<file path="config.mk">
export PLATFORM = asap7
export DESIGN_NAME = reg_array_reader
export DESIGN_NICKNAME = d
export VERILOG_FILES = /design/src/rtl/reg_array_reader.sv
export SDC_FILE = /design/constraint.sdc
export NUM_CORES = 1
export LEC_CHECK = 0
export BUFFER_PORTS_ARGS = -buffer_cell BUFx4_ASAP7_75t_R
export CAP_MARGIN = 0
export CELL_PAD_IN_SITES_DETAIL_PLACEMENT = 1
export CELL_PAD_IN_SITES_GLOBAL_PLACEMENT = 2
export CORE_UTILIZATION = 25
export CORNER = WC
export DETAILED_ROUTE_END_ITERATION = 6
export PLACE_DENSITY_LB_ADDON = 0.1
export SETUP_SLACK_MARGIN = 50.0
export SYNTH_ARGS = -nofsm -noshare
export SYNTH_HDL_FRONTEND = slang
export SYNTH_SLANG_ARGS = --single-unit
export TNS_END_PERCENT = 10
</file>
<file path="constraint.sdc">
# times in ps, capacitances in fF
create_clock -name clk -period 2730 [get_ports clk]
set_input_delay 409.5 -clock clk [delete_from_list [all_inputs] [get_ports clk]]
set_output_delay 409.5 -clock clk [all_outputs]
set_load 5 [all_outputs]
</file>
<file path="src/rtl/reg_array_reader.sv">
// Snapshot-and-stream reader for the FFT register array: captures N words on start and
// emits them over valid/ready. Define REG_ARRAY_READER_BITREV_EN for bit-reversed order.
module reg_array_reader #(
  parameter int N   = 32,
  parameter int MSB = 16
) (
  input  logic                 clk,
  input  logic                 rst,
  input  logic                 start,
  input  logic [N*MSB-1:0]     data_in,
  output logic [MSB-1:0]       out_data,
  output logic [$clog2(N)-1:0] out_index,
  output logic                 out_valid,
  input  logic                 out_ready,
  output logic                 out_last,
  output logic                 busy,
  output logic                 done
);

  localparam int IW = $clog2(N);

  typedef enum logic {
    IDLE   = 1'b0,
    STREAM = 1'b1
  } state_t;

  state_t         state_q, state_d;
  logic [IW-1:0]  cnt_q, cnt_d;
  logic           done_q, done_d;
  logic           capture;
  logic           last_word;
  logic [IW-1:0]  ord_idx;
  logic [MSB-1:0] snap_q [N];
  logic [MSB-1:0] snap_d [N];

  // cnt counts transfers, so out_last marks the N-th word regardless of ordering
  assign last_word = (cnt_q == IW'(N - 1));

  always_comb begin
    state_d = state_q;
    cnt_d   = cnt_q;
    done_d  = 1'b0;
    capture = 1'b0;
    case (state_q)
      IDLE: begin
        if (start) begin
          capture = 1'b1;
          cnt_d   = '0;
          state_d = STREAM;
        end
      end
      STREAM: begin
        if (out_ready) begin
          if (last_word) begin
            state_d = IDLE;
            done_d  = 1'b1;
          end else begin
            cnt_d = cnt_q + 1'b1;
          end
        end
      end
      default: state_d = IDLE;
    endcase
  end

  always_ff @(posedge clk or posedge rst) begin
    if (rst) begin
      state_q <= IDLE;
      cnt_q   <= '0;
      done_q  <= 1'b0;
    end else begin
      state_q <= state_d;
      cnt_q   <= cnt_d;
      done_q  <= done_d;
    end
  end

  // Snapshot decouples the stream from later writes into the array
  genvar gi;
  generate
    for (gi = 0; gi < N; gi++) begin : g_snap
      assign snap_d[gi] = capture ? data_in[gi*MSB +: MSB] : snap_q[gi];
    end
  endgenerate

  always_ff @(posedge clk or posedge rst) begin
    if (rst) begin
      for (int i = 0; i < N; i++) snap_q[i] <= '0;
    end else begin
      for (int i = 0; i < N; i++) snap_q[i] <= snap_d[i];
    end
  end

`ifdef REG_ARRAY_READER_BITREV_EN
  generate
    for (gi = 0; gi < IW; gi++) begin : g_bitrev
      assign ord_idx[gi] = cnt_q[IW-1-gi];
    end
  endgenerate
`else
  assign ord_idx = cnt_q;
`endif

  // Outputs decode only registered state; forced to zero outside a frame
  assign busy      = (state_q == STREAM);
  assign out_valid = busy;
  assign out_index = busy ? ord_idx : '0;
  assign out_data  = busy ? snap_q[ord_idx] : '0;
  assign out_last  = busy & last_word;
  assign done      = done_q;

endmodule

</file>
<file path="asap7_excerpts/config.mk">
# Some lines of asap7/config.mk
# A value set with ?= is a default, which the design's own settings replace.
export DONT_USE_CELLS          = *x1p*_ASAP7* *xp*_ASAP7*
export DONT_USE_CELLS          += SDF* ICG*
export MIN_ROUTING_LAYER       ?= M2
export MIN_CLK_ROUTING_LAYER   ?= M4
export MAX_ROUTING_LAYER       ?= M7
</file>
<file path="asap7_excerpts/tech.lef">
# Some lines of asap7/lef/asap7_tech_1x_201209.lef
LAYER M1
  TYPE ROUTING ;
  DIRECTION VERTICAL ;
  PITCH 0.036 ;
  WIDTH 0.018 ;
END M1
LAYER M2
  TYPE ROUTING ;
  DIRECTION HORIZONTAL ;
  WIDTH 0.018 ;
  PITCH 0.045 0.036 ;
END M2
LAYER M3
  TYPE ROUTING ;
  DIRECTION VERTICAL ;
  PITCH 0.036 ;
  WIDTH 0.018 ;
END M3
LAYER M4
  TYPE ROUTING ;
  DIRECTION HORIZONTAL ;
  PITCH 0.048 ;
  WIDTH 0.024 ;
END M4
LAYER M5
  TYPE ROUTING ;
  DIRECTION VERTICAL ;
  PITCH 0.048 ;
  WIDTH 0.024 ;
END M5
LAYER M6
  TYPE ROUTING ;
  DIRECTION HORIZONTAL ;
  PITCH 0.064 ;
  WIDTH 0.032 ;
END M6
LAYER M7
  TYPE ROUTING ;
  DIRECTION VERTICAL ;
  PITCH 0.064 ;
  WIDTH 0.032 ;
  TYPE ROUTING ;
  DIRECTION VERTICAL ;
END M7
# Some lines of asap7/lef/asap7sc7p5t_28_R_1x_220121a.lef
SITE asap7sc7p5t
  CLASS CORE ;
  SIZE 0.054 BY 0.270 ;
END asap7sc7p5t
</file>
<file path="asap7_excerpts/setRC.tcl">
# Some lines of asap7/setRC.tcl
# Resistance in kohm and capacitance in fF, per um of wire. Final timing uses extracted values instead.
set_layer_rc -layer M2 -resistance 4.62311E-02 -capacitance 1.84542E-01
set_layer_rc -layer M3 -resistance 3.63251E-02 -capacitance 1.53955E-01
set_layer_rc -layer M4 -resistance 2.03083E-02 -capacitance 1.89434E-01
set_layer_rc -layer M5 -resistance 1.93005E-02 -capacitance 1.71593E-01
set_layer_rc -layer M6 -resistance 1.18619E-02 -capacitance 1.76146E-01
set_layer_rc -layer M7 -resistance 1.25311E-02 -capacitance 1.47030E-01
set_wire_rc -signal -resistance 3.23151E-02 -capacitance 1.73323E-01
set_wire_rc -clock -resistance 5.13971E-02 -capacitance 1.44549E-01
</file>
<file path="asap7_excerpts/cells.lib">
/* Excerpt of the cell library that the flow read, with its values unchanged. It holds, for a
   selection of cell families, the type with the most instances after synthesis of the first run.
   Some cells of the worst setup path after synthesis of the first run are included. Some of that
   path's arcs have their delay table, with only the index points near the path's slews and loads.
   Where several tables fit an arc's edges, the slowest sets its delay; tables that set no delay on
   this path are left out. Further tables are examples, with their first few index points only.
   Units and nominal conditions, the same in each file, are given once. Other cells, attributes and
   tables are omitted. */
/* asap7/lib/NLDM/asap7sc7p5t_INVBUF_RVT_SS_nldm_220122.lib.gz */
library (asap7sc7p5t_INVBUF_RVT_SS_nldm_211120) {
  delay_model : table_lookup;
  capacitive_load_unit (1,ff);
  leakage_power_unit : "1pW";
  time_unit : "1ps";
  voltage_unit : "1V";
  input_threshold_pct_fall : 50;
  input_threshold_pct_rise : 50;
  nom_temperature : 100;
  nom_voltage : 0.63;
  output_threshold_pct_fall : 50;
  output_threshold_pct_rise : 50;
  slew_lower_threshold_pct_fall : 10;
  slew_lower_threshold_pct_rise : 10;
  slew_upper_threshold_pct_fall : 90;
  slew_upper_threshold_pct_rise : 90;
  operating_conditions (PVT_0P63V_100C) {
    process : 1;
    temperature : 100;
    voltage : 0.63;
  }
  lu_table_template (delay_template_7x7_x1) {
    variable_1 : input_net_transition;
    variable_2 : total_output_net_capacitance;
  }
  cell (BUFx2_ASAP7_75t_R) {
    area : 0.0729;
    leakage_power () {
      value : 1885.9;
    }
    pin (Y) {
      direction : output;
      function : "A";
    }
    pin (A) {
      direction : input;
      capacitance : 0.5065;
    }
  }
  cell (BUFx4f_ASAP7_75t_R) {
    area : 0.11664;
    pin (Y) {
      direction : output;
      function : "A";
      timing () {
        related_pin : "A";
        timing_sense : positive_unate;
        timing_type : combinational;
        cell_fall (delay_template_7x7_x1) {
          index_1 ("10, 20, 40");
          index_2 ("5.76, 11.52");
          values ( \
            "32.3854, 40.1994", \
            "36.0107, 43.8242", \
            "42.9951, 50.8029" \
          );
        }
      }
    }
    pin (A) {
      direction : input;
      capacitance : 0.948612;
    }
  }
  cell (BUFx6f_ASAP7_75t_R) {
    area : 0.1458;
    pin (Y) {
      direction : output;
      function : "A";
      timing () {
        related_pin : "A";
        timing_sense : positive_unate;
        timing_type : combinational;
        cell_fall (delay_template_7x7_x1) {
          index_1 ("20, 40, 80, 160");
          index_2 ("5.76, 11.52");
          values ( \
            "32.1925, 37.8381", \
            "39.0962, 44.7122", \
            "49.4843, 55.4354", \
            "63.2342, 69.599" \
          );
        }
      }
    }
    pin (A) {
      direction : input;
      capacitance : 1.11924;
    }
  }
}
/* asap7/lib/NLDM/asap7sc7p5t_OA_RVT_SS_nldm_211120.lib.gz */
library (asap7sc7p5t_OA_RVT_SS_nldm_211120) {
  lu_table_template (delay_template_7x7_x1) {
    variable_1 : input_net_transition;
    variable_2 : total_output_net_capacitance;
  }
  cell (OA211x2_ASAP7_75t_R) {
    area : 0.11664;
    pin (Y) {
      direction : output;
      function : "(A1 * B * C) + (A2 * B * C)";
      timing () {
        related_pin : "C";
        timing_sense : positive_unate;
        timing_type : combinational;
        when : "(A1 * A2 * B)";
        cell_fall (delay_template_7x7_x1) {
          index_1 ("10, 20");
          index_2 ("1.44, 2.88");
          values ( \
            "56.8892, 63.1709", \
            "60.2558, 66.5479" \
          );
        }
      }
    }
    pin (A1) {
      direction : input;
      capacitance : 0.452518;
    }
    pin (A2) {
      direction : input;
      capacitance : 0.481403;
    }
    pin (B) {
      direction : input;
      capacitance : 0.364942;
    }
    pin (C) {
      direction : input;
      capacitance : 0.375156;
    }
  }
  cell (OA21x2_ASAP7_75t_R) {
    area : 0.10206;
    leakage_power () {
      value : 2495.68;
    }
    pin (Y) {
      direction : output;
      function : "(A1 * B) + (A2 * B)";
    }
    pin (A1) {
      direction : input;
      capacitance : 0.513005;
    }
    pin (A2) {
      direction : input;
      capacitance : 0.542924;
    }
    pin (B) {
      direction : input;
      capacitance : 0.531608;
    }
  }
}
/* asap7/lib/NLDM/asap7sc7p5t_SEQ_RVT_SS_nldm_220123.lib */
library (asap7sc7p5t_SEQ_RVT_SS_nldm_220123) {
  lu_table_template (delay_template_7x7) {
    variable_1 : input_net_transition;
    variable_2 : total_output_net_capacitance;
  }
  power_lut_template (passive_power_template_7x1) {
    variable_1 : input_transition_time;
  }
  cell (DFFASRHQNx1_ASAP7_75t_R) {
    area : 0.37908;
    leakage_power () {
      value : 4004.39;
    }
    pin (QN) {
      direction : output;
      function : "IQN";
      timing () {
        related_pin : "CLK";
        timing_sense : non_unate;
        timing_type : rising_edge;
        cell_fall (delay_template_7x7) {
          index_1 ("5, 10, 20");
          index_2 ("0.72, 1.44");
          values ( \
            "80.3453, 89.6984", \
            "82.1774, 91.5516", \
            "85.879, 95.2297" \
          );
        }
      }
    }
    pin (CLK) {
      direction : input;
      capacitance : 0.433982;
      internal_power () {
        when : "(!D * !RESETN * !SETN * !QN)";
        rise_power (passive_power_template_7x1) {
          index_1 ("5, 10, 20");
          values ( \
            "0.212268, 0.210696, 0.208206" \
          );
        }
      }
    }
    pin (D) {
      direction : input;
      capacitance : 0.527811;
    }
    pin (RESETN) {
      direction : input;
      capacitance : 0.704025;
    }
    pin (SETN) {
      direction : input;
      capacitance : 1.02641;
    }
    ff (IQN,IQNN) {
      clear : "!SETN";
      clocked_on : "CLK";
      next_state : "!D";
      preset : "!RESETN";
    }
  }
}
/* asap7/lib/NLDM/asap7sc7p5t_SIMPLE_RVT_SS_nldm_211120.lib.gz */
library (asap7sc7p5t_SIMPLE_RVT_SS_nldm_211120) {
  lu_table_template (delay_template_7x7_x1) {
    variable_1 : input_net_transition;
    variable_2 : total_output_net_capacitance;
  }
  cell (NAND2x1_ASAP7_75t_R) {
    area : 0.08748;
    leakage_power () {
      value : 1019.9;
    }
    pin (Y) {
      direction : output;
      function : "(!A) + (!B)";
    }
    pin (A) {
      direction : input;
      capacitance : 0.924899;
    }
    pin (B) {
      direction : input;
      capacitance : 0.924444;
    }
  }
  cell (OR4x1_ASAP7_75t_R) {
    area : 0.10206;
    pin (Y) {
      direction : output;
      function : "(A) + (B) + (C) + (D)";
      timing () {
        related_pin : "A";
        timing_sense : positive_unate;
        timing_type : combinational;
        cell_fall (delay_template_7x7_x1) {
          index_1 ("10, 20, 40");
          index_2 ("2.88, 5.76, 11.52");
          values ( \
            "67.0799, 83.7848, 113.391", \
            "68.78, 85.5284, 115.071", \
            "73.6193, 90.342, 119.919" \
          );
        }
      }
    }
    pin (A) {
      direction : input;
      capacitance : 0.553988;
    }
    pin (B) {
      direction : input;
      capacitance : 0.50988;
    }
    pin (C) {
      direction : input;
      capacitance : 0.505853;
    }
    pin (D) {
      direction : input;
      capacitance : 0.524946;
    }
  }
}
</file>
; After elaboration in Yosys (flattened, before gate mapping)
; Cells that the tools add are included.
[totals]
regBits = 519
input_bits = 516
[op_classes]
n_addsub = 1
n_lt_le_gt_ge = 1
eq_ne = 4
muxes = 17
n_bitwise = 3
reduce_logical = 1
[op_table]
columns = op, n
row1 = 16-bit binary-select mux with 5-bit select, 1
row2 = 16-bit 2-to-1 mux, 3
row3 = 5-bit 2-to-1 mux, 4
row4 = 5-bit one-hot mux with 2 select lines, 1
row5 = 1-bit 2-to-1 mux, 7
row6 = "6-bit >= comparator, second input constant", 1
row7 = "2-bit != test, second input constant", 3
row8 = 5-bit NOT with 6-bit output, 1
row9 = "5-bit by 1-bit adder with 5-bit output, second input constant", 1
row10 = "5-bit == test, second input constant", 1
row11 = 3-bit AND reduction, 1
row12 = 1-bit one-hot mux with 2 select lines, 1
row13 = 1-bit AND, 1
row14 = 1-bit NOT, 1

; Longest topological paths before layout
; Gate-level depths: netlist of the first run.
[depth]
word_depth = 5
mapped_depth = 9
ltp_nobuf = 5

; Worst setup path before layout of the first run
; No wires, ideal clock.
[synth_path]
path_type = register to output
start = register cnt_q[0]
end = output out_data[3]
arrival_time_ps = 425.9
path_slack_ps = 1894.6
stages_incl_launch_ff = 8
path_buffers = 3
path_cell_list = DFFASRHQNx1 -> BUFx6f -> BUFx6f -> BUFx4f -> OA211x2 -> OR3x1 -> OA211x2 -> OR4x1
[synth_between]
elab_chain_len = 5
[synth_rtl]
columns = item, line
row1 = "start, declared", 28  ; logic [IW-1:0] cnt_q, cnt_d;
row2 = "start signal, assigned", 73  ; cnt_q <= cnt_d;
row3 = 5-bit NOT with 6-bit output (not written as such), 108  ; assign out_data = busy ? snap_q[ord_idx] : '0;
row4 = 16-bit binary-select mux with 5-bit select, 108
row5 = 16-bit 2-to-1 mux (not written as such) (2 in a row), 108
row6 = 16-bit 2-to-1 mux, 108
row7 = "end, declared", 11  ; output logic [MSB-1:0] out_data,
; No other way between the ends. The select of a mux whose other input is x is not followed.

; Worst setup path after layout of the first run
; Ends and elaborated chain as after synthesis.

; Cells and area after synthesis of the first run, for the excerpt's cell types
[synth_cells_by_type]
columns = cell, n, total_area_um2
row1 = NAND2x1, 631, 55.200
row2 = OA21x2, 527, 53.786
row3 = DFFASRHQNx1, 519, 196.743
row4 = BUFx2, 209, 15.236
row5 = OA211x2, 116, 13.530
row6 = BUFx4f, 6, 0.700
row7 = OR4x1, 4, 0.408
row8 = BUFx6f, 2, 0.292
row9 = types not in the excerpt (23), 593, 53.450
row10 = total, 2607, 389.344

; Slew, load and delay along the worst setup path after synthesis of the first run
; No wires, ideal clock.
[synth_path_start]
path_type = register to output
launch_clk_at_ps = 0.0
[synth_arcs]
columns = cell, arc, edges, in_slew_ps, fanout, load_fF, cell_delay_ps
row1 = DFFASRHQNx1, CLK to QN, rise to fall, 0.0, 1, 1.12, 83.7
row2 = BUFx6f, A to Y, fall to fall, 40.5, 7, 8.63, 42.0
row3 = BUFx6f, A to Y, fall to fall, 22.2, 10, 7.71, 34.9
row4 = BUFx4f, A to Y, fall to fall, 20.3, 10, 6.31, 36.9
row5 = OA211x2, A1 to Y, fall to fall, 23.0, 1, 0.51, 49.0
row6 = OR3x1, C to Y, fall to fall, 19.7, 1, 0.37, 43.5
row7 = OA211x2, C to Y, fall to fall, 15.5, 1, 0.55, 54.9
row8 = OR4x1, A to Y, fall to fall, 19.9, 1, 5.00, 81.1
[synth_capture]
arrival_time_ps = 425.9
required_time_ps = 2320.5
path_slack_ps = 1894.6

==> results.py, run 1 <==
metrics = {
    "floorplanning": {
        "core.rowCount": 145,
        "start_util": 0.252,
        "ioPinCount": 541,
        "coreArea_um2": 1540,
        "dieArea_um2": 1720,
        "die_h_um": 41.5,
        "die_x_um": 41.5,
    },
    "detailed_routing": {
        "routed_wl_mm": 13.7,
        "vias": 28900,
        "first_iter_violations": 701,
        "drtAntennaViolNets": 0,
        "dr.pass1.iters": 4,
        "viasPerCell": 7.40,
        "drt_drc_violations_left": 0,
        "routedWlPerCell_um": 3.51,
    },
    "sta": {
        "final_hold_viol_count": 0,
        "period_share": 0.488,
        "finalSetupTns_ps": 0,
        "setup_viol": 0,
        "min_period_ps": 1331,
        "finalClockSkew_ps": 13.3,
        "fmax_ghz": 0.751,
        "slew_viol_final": 0,
        "rsz0062_at_grt": "no",
        "relSlewSlack": 0.0795,
        "worst_slew_pin_slew_ps": 295,
        "fin_hold_ws_ps": 101,
        "fin_ws_ps": 1399,
    },
    "run_status": {
        "status": "completed",
    },
    "worst_setup_path": {
        "slowest_stage": "BUFx5",
        "worst-r2r-setup-slack_ps": 1834,
        "critPathTopFamily": "buffers and inverters",
        "arrival_ps": 922,
        "crit_path_cell_trace": "BUFx5 -> BUFx6f -> BUFx5 -> NAND2x1 -> OA211x2 -> OR3x1 -> AND4x1 -> OR4x1 -> BUFx4",
        "start_kind": "flop",
        "r2r_end": "snap_q[470]",
        "worstSetupPathType": "reg -> out",
        "worstPathMaxFanout": 84,
        "worst_ep_required_time_ps": 2321,
        "timing.rr.start": "busy",
        "cp_common_cell": "BUFx5",
        "critPathBufInv": 4,
        "cpPeakStageDelay_ps": 125,
        "r2r_cells": 6,
        "endpoint_kind": "primary output",
    },
    "global_route": {
        "grt-ovfl-total": 0,
        "grt_pass1_vias": 26300,
        "grt_max_degree": 100,
        "grt_pass1_wl_mm": 19.0,
        "grt_usage": 0.0933,
    },
    "flow_run": {
        "maxCapViolations": 0,
    },
    "min_path": {
        "worst_hold_path_type": "reg -> reg",
        "min_path_cells": 2,
        "worstHoldStart": "snap_q[368]",
        "worstHoldEndpoint": "snap_q[368]",
    },
    "clock_tree": {
        "ctsResizeCount": 0,
        "cts_max_path_buffers": 3,
        "tritoncts": "done",
        "clock_sinks": 519,
        "clkTransAtPathRegs_ps": 23,
        "numCtsBuffers": 36,
        "cts_setup_buffers": 0,
        "holdBufCountCts": 0,
        "clockRootBuffer": "BUFx8",
        "cts_max_level": 2,
        "clk_latency_ps": 139,
    },
    "layout": {
        "final_cell_mix": "630 x NAND2x1, 540 x BUFx4, 527 x OA21x2, 519 x DFFASRHQNx1, 519 x TIEHIx1",
        "utilization": 0.311,
        "fin_area_um2": 479,
        "layout-drive-gt1-share": 0.412,
        "antenna_cells": 0,
        "final_common_cell": "NAND2x1",
        "nets": 4030,
        "stdcell_count": 3904,
        "area_delta_synth_final_pct": 23.1,
    },
    "synth": {
        "synth-seq-cells": 519,
        "synth_area_leaders": "DFFASRHQNx1 51%, NAND2x1 14%, OA21x2 14%",
        "synth_top_area_share": 0.505,
        "syn_inst": 2607,
        "yosysTopAreaCell": "DFFASRHQNx1",
        "ys_warn_count": 1,
        "synthesis.area_um2": 389,
        "seq_area_frac_synth": 0.505,
        "avgSynthCellArea_um2": 0.149,
        "ys_types": 31,
    },
    "placement": {
        "portBuffers": 540,
        "gp_congestion": 0.560,
        "dp_slack_ps": 1512,
        "post_dp_cell_area_um2": 464,
        "dp.cells": 3839,
        "place_hpwl_mm": 10.2,
    },
    "pwr": {
        "p_per_area_nw_per_um2": 2080,
        "power_mw": 0.996,
        "ir_drop_mv": 0.827,
        "cellLeakagePower_nw": 4800,
    },
}
-- cell families after synthesis --
logic type                share of synthesized area
DFF                                           0.505
buffers and inverters                        0.0597
and+or+nand+nor                               0.188
other                                      0.000112
xor gates and xnor gates                    0.00124
AOI/OAI and AO/OA                             0.246
-- tightest hold or removal path, stage by stage (launching register included) --
cell and delay (ps):
DFFASRHQNx1 85, NAND2x1 16, OA21x2 24
-- state kept, by name (all words and copies together), names as in the netlist --
signal and cells:
cnt_q 5, busy 1, done 1, snap_q 512
-- per-layer routing --
| metal | track usage | wire (um) |
|---|---|---|
| M2 | 0.219 | 5600 |
| M3 | 0.184 | 6420 |
| M4 | 0.0358 | 1240 |
| M5 | 0.0185 | 443 |
| M6 | 0 | 0 |
| M7 | 0 | 0 |
-- power breakdown --
| group | internal (mW) | leakage (nW) | switching [mW] |
|---|---|---|---|
| logic | 0.247 | 3020 | 0.218 |
| registers | 0.311 | 1470 | 0.0623 |
| clock network | 0.0842 | 311 | 0.0683 |
-- Yosys cell counts, drive strengths merged --
cell       number
AND2          149
AND3            4
AND4            6
AND5            1
AO21          142
AO22           28
AO221          28
AO32           14
AOI21           1
AOI22          14
BUF           227
DFFASRHQN     519
INV           124
NAND2         631
NOR2            7
OA21          527
OA211         116
OA33           14
OAI21           2
OAI22          14
OR2             1
OR3            30
OR4             4
TIEHI           1
XNOR2           2
XOR2            1
-- cell type report --
type,instances,area [um2]
inverter,124,5.63
multi-input combinational,1736,169
fill,8130,1060
clock inverter,11,1.02
sequential,519,197
tie,519,22.7
tap,363,10.6
timing repair buffer,578,59.4
clock buffer,54,13.9
-- worst max path at each step --
stage / start / endpoint / cells past startpoint
6_report: cnt_q[0] / out_data[3] / 9
5_1_grt: cnt_q[0] / out_data[3] / 9
4_1_cts: cnt_q[0] / out_data[3] / 9
3_5_place_dp: start / snap_q[329] / 7
3_3_place_gp: start / snap_q[329] / 7
2_1_floorplan: rst / busy / 1
No activity file was read; power rests on OpenSTA's default activity.
==> run 2, diff against run 1 <==
- ABC_AREA: not set -> 1
- clock period: 2730 -> 1260 ps (I/O delays scaled with it)
==> run 2 against run 1 <==
Synthesized cell count up 13%. Sequential cell count unchanged. Sequential share of layout area fell by 2.4 points. Utilization down 0.90 points. Largest power group unchanged.
==> results.py, run 2 <==
metrics = {
    "run_status": {
        "status": "completed",
    },
    "pwr": {
        "cellLeakagePower_nw": 5260,
        "clockPowerShare": 0.241,
        "power.switching_mw": 0.552,
        "ir_drop_mv": 1.28,
        "p_per_area_nw_per_um2": 2720,
        "seqPwrFrac": 0.326,
        "switching_share": 0.398,
        "p_comb_frac": 0.433,
        "power_mw": 1.39,
        "internal_power_mw": 0.830,
    },
    "floorplanning": {
        "core.rowCount": 152,
        "ioPinCount": 541,
        "die_x_um": 43.2,
        "coreArea_um2": 1690,
        "start_util": 0.251,
        "dieArea_um2": 1870,
        "die_h_um": 43.2,
    },
    "global_route": {
        "grt_max_degree": 106,
        "grt_pass1_wl_mm": 21.3,
        "grt_pass1_vias": 27700,
        "grt_usage": 0.0983,
        "grt-ovfl-total": 0,
    },
    "sta": {
        "worst_slew_pin_slew_ps": 284,
        "period_share": 0.847,
        "slew_viol_final": 0,
        "finalSetupTns_ps": 0,
        "rsz0062_at_grt": "no",
        "setup_viol": 0,
        "final_hold_viol_count": 0,
        "finalClockSkew_ps": 14.0,
        "relSlewSlack": 0.111,
        "min_period_ps": 1067,
        "fmax_ghz": 0.937,
        "fin_ws_ps": 193,
    },
    "detailed_routing": {
        "wl_m2_mm": 7.21,
        "routedWlPerCell_um": 3.67,
        "drt_drc_violations_left": 0,
        "vias": 31100,
        "dr.pass1.iters": 4,
        "routed_wl_mm": 15.6,
        "route.m4.wl_mm": 1.15,
        "drtAntennaViolNets": 0,
        "viasPerCell": 7.31,
        "first_iter_violations": 746,
        "wl_m3_mm": 6.71,
    },
    "worst_setup_path": {
        "worstSetupPathType": "reg -> out",
        "arrival_ps": 878,
        "cpPeakStageDelay_ps": 154,
        "crit_path_cell_trace": "BUFx6f -> BUFx5 -> AOI211x1 -> NOR2x1 -> NOR2x1 -> OAI21x1 -> NAND2x2 -> BUFx4",
        "endpoint_kind": "primary output",
        "worstPathMaxFanout": 55,
        "start_kind": "flop",
        "cp_common_cell": "NOR2x1",
        "worst_ep_required_time_ps": 1071,
        "slowest_stage": "BUFx5",
    },
    "flow_run": {
        "maxCapViolations": 0,
    },
    "synth": {
        "avgSynthCellArea_um2": 0.144,
        "yosysTopAreaCell": "DFFASRHQNx1",
        "syn_inst": 2956,
        "synth_most_common_cell": "NOR2x1",
        "synth_top_area_share": 0.464,
        "synth-seq-cells": 519,
        "synth_flop_cell": "DFFASRHQNx1",
        "synth_commonest_cells": "558 x NOR2x1, 519 x DFFASRHQNx1, 430 x AO21x1",
        "synth_area_leaders": "DFFASRHQNx1 46%, NOR2x1 12%, AO21x1 8.9%",
        "ys_types": 29,
        "seq_area_frac_synth": 0.464,
        "ys_warn_count": 1,
        "synthesis.area_um2": 424,
        "async_flop_share": 1.00,
    },
    "clock_tree": {
        "clock_sinks": 519,
        "clk_latency_ps": 140,
        "clkTransAtPathRegs_ps": 25,
        "numCtsBuffers": 36,
        "ctsResizeCount": 0,
        "clockRootBuffer": "BUFx8",
        "cts_max_path_buffers": 3,
        "cts_setup_buffers": 0,
        "tritoncts": "done",
        "holdBufCountCts": 0,
        "cts_max_level": 2,
    },
    "layout": {
        "top_regs": "snap_q x512, cnt_q x5",
        "antenna_cells": 0,
        "area_delta_synth_final_pct": 20.0,
        "fillers": 9017,
        "final_common_cell": "NOR2x1",
        "layout-drive-gt1-share": 0.229,
        "nets": 4372,
        "regMostFlops": "snap_q",
        "largest_reg_flops": 512,
        "final_cell_mix": "558 x NOR2x1, 539 x BUFx4, 519 x DFFASRHQNx1, 519 x TIEHIx1, 430 x AO21x1",
    },
    "placement": {
        "gp_congestion": 0.563,
        "dp_slack_ps": 350,
        "portBuffers": 540,
        "place_hpwl_mm": 11.6,
    },
    "min_path": {
        "worst_hold_path_type": "in -> async",
    },
}
## run 2: cells by family (layout without fill, tap and decap cells)
| group | after synthesis | in the layout | share of synthesized area |
|---|---|---|---|
| compound gates | 1028 | 1028 | 0.253 |
| simple gates | 975 | 975 | 0.204 |
| flops | 519 | 519 | 0.464 |
| buf+inv | 432 | 838 | 0.0785 |
| other cells | 1 | 519 | 0.000103 |
| xor+xnor | 1 | 1 | 0.000378 |
## run 2: critical path: cells and delay by family (launching register included)
family | cells | cell delay, ps
flip-flops | 1 | 141
AO/OA/AOI/OAI | 2 | 134
buffers and inverters | 3 | 309
AND/OR/NAND/NOR | 3 | 102
## run 2: stage by stage
step	hold slack, ps	instance area (um2)	cells	util
2_1_floorplan	99.1	447	3474	-
3_3_place_gp	102	494	4199	0.293
3_5_place_dp	103	494	4199	0.293
4_1_cts	65.0	509	4261	0.302
5_1_grt	62.1	509	4261	0.302
6_report	75.0	509	4261	0.302
## run 2: final timing paths
path / from / endpoint / slack, ps / depth (start not counted)
setup reg to reg: busy / snap_q[82] / 515 / 5
hold reg to reg: snap_q[51] / snap_q[51] / 103 / 2
setup / recovery: cnt_q[1] / out_data[9] / 193 / 8
max in group asynchronous: rst / snap_q[219] / 785 / 4
min in group clk: data_in[35] / snap_q[467] / 89 / 2
hold / removal: rst / snap_q[488] / 75 / 2
## run 2: power groups by stage
stage / clock (mW) / sequential [mW] / combinational [mW]
final: 0.334 / 0.452 / 0.601
after floorplan: 0 / 0.452 / 0.453
after global placement: 0 / 0.460 / 0.609
after global routing: 0.354 / 0.455 / 0.638
after detailed placement: 0 / 0.459 / 0.609
after CTS: 0.342 / 0.452 / 0.611
## run 2: layout make-up
| class | instances | area, um2 | share of cell area |
|---|---|---|---|
| sequential | 519 | 197 | 0.386 |
| tap | 381 | 11.1 | 0.0218 |
| clock inverter | 7 | 0.642 | 0.00126 |
| inverter | 187 | 9.08 | 0.0178 |
| tie | 519 | 22.7 | 0.0446 |
| clock buffer | 55 | 14.1 | 0.0278 |
| multi-input combinational | 2004 | 194 | 0.382 |
| timing repair buffer | 589 | 60.5 | 0.119 |
## run 2: routing by layer
metal  track usage  vias to the layer above
M7               0                        -
M6               0                        0
M5          0.0221                        2
M4          0.0304                      377
M3           0.175                     1375
M2           0.258                    18400
M1               -                    11000
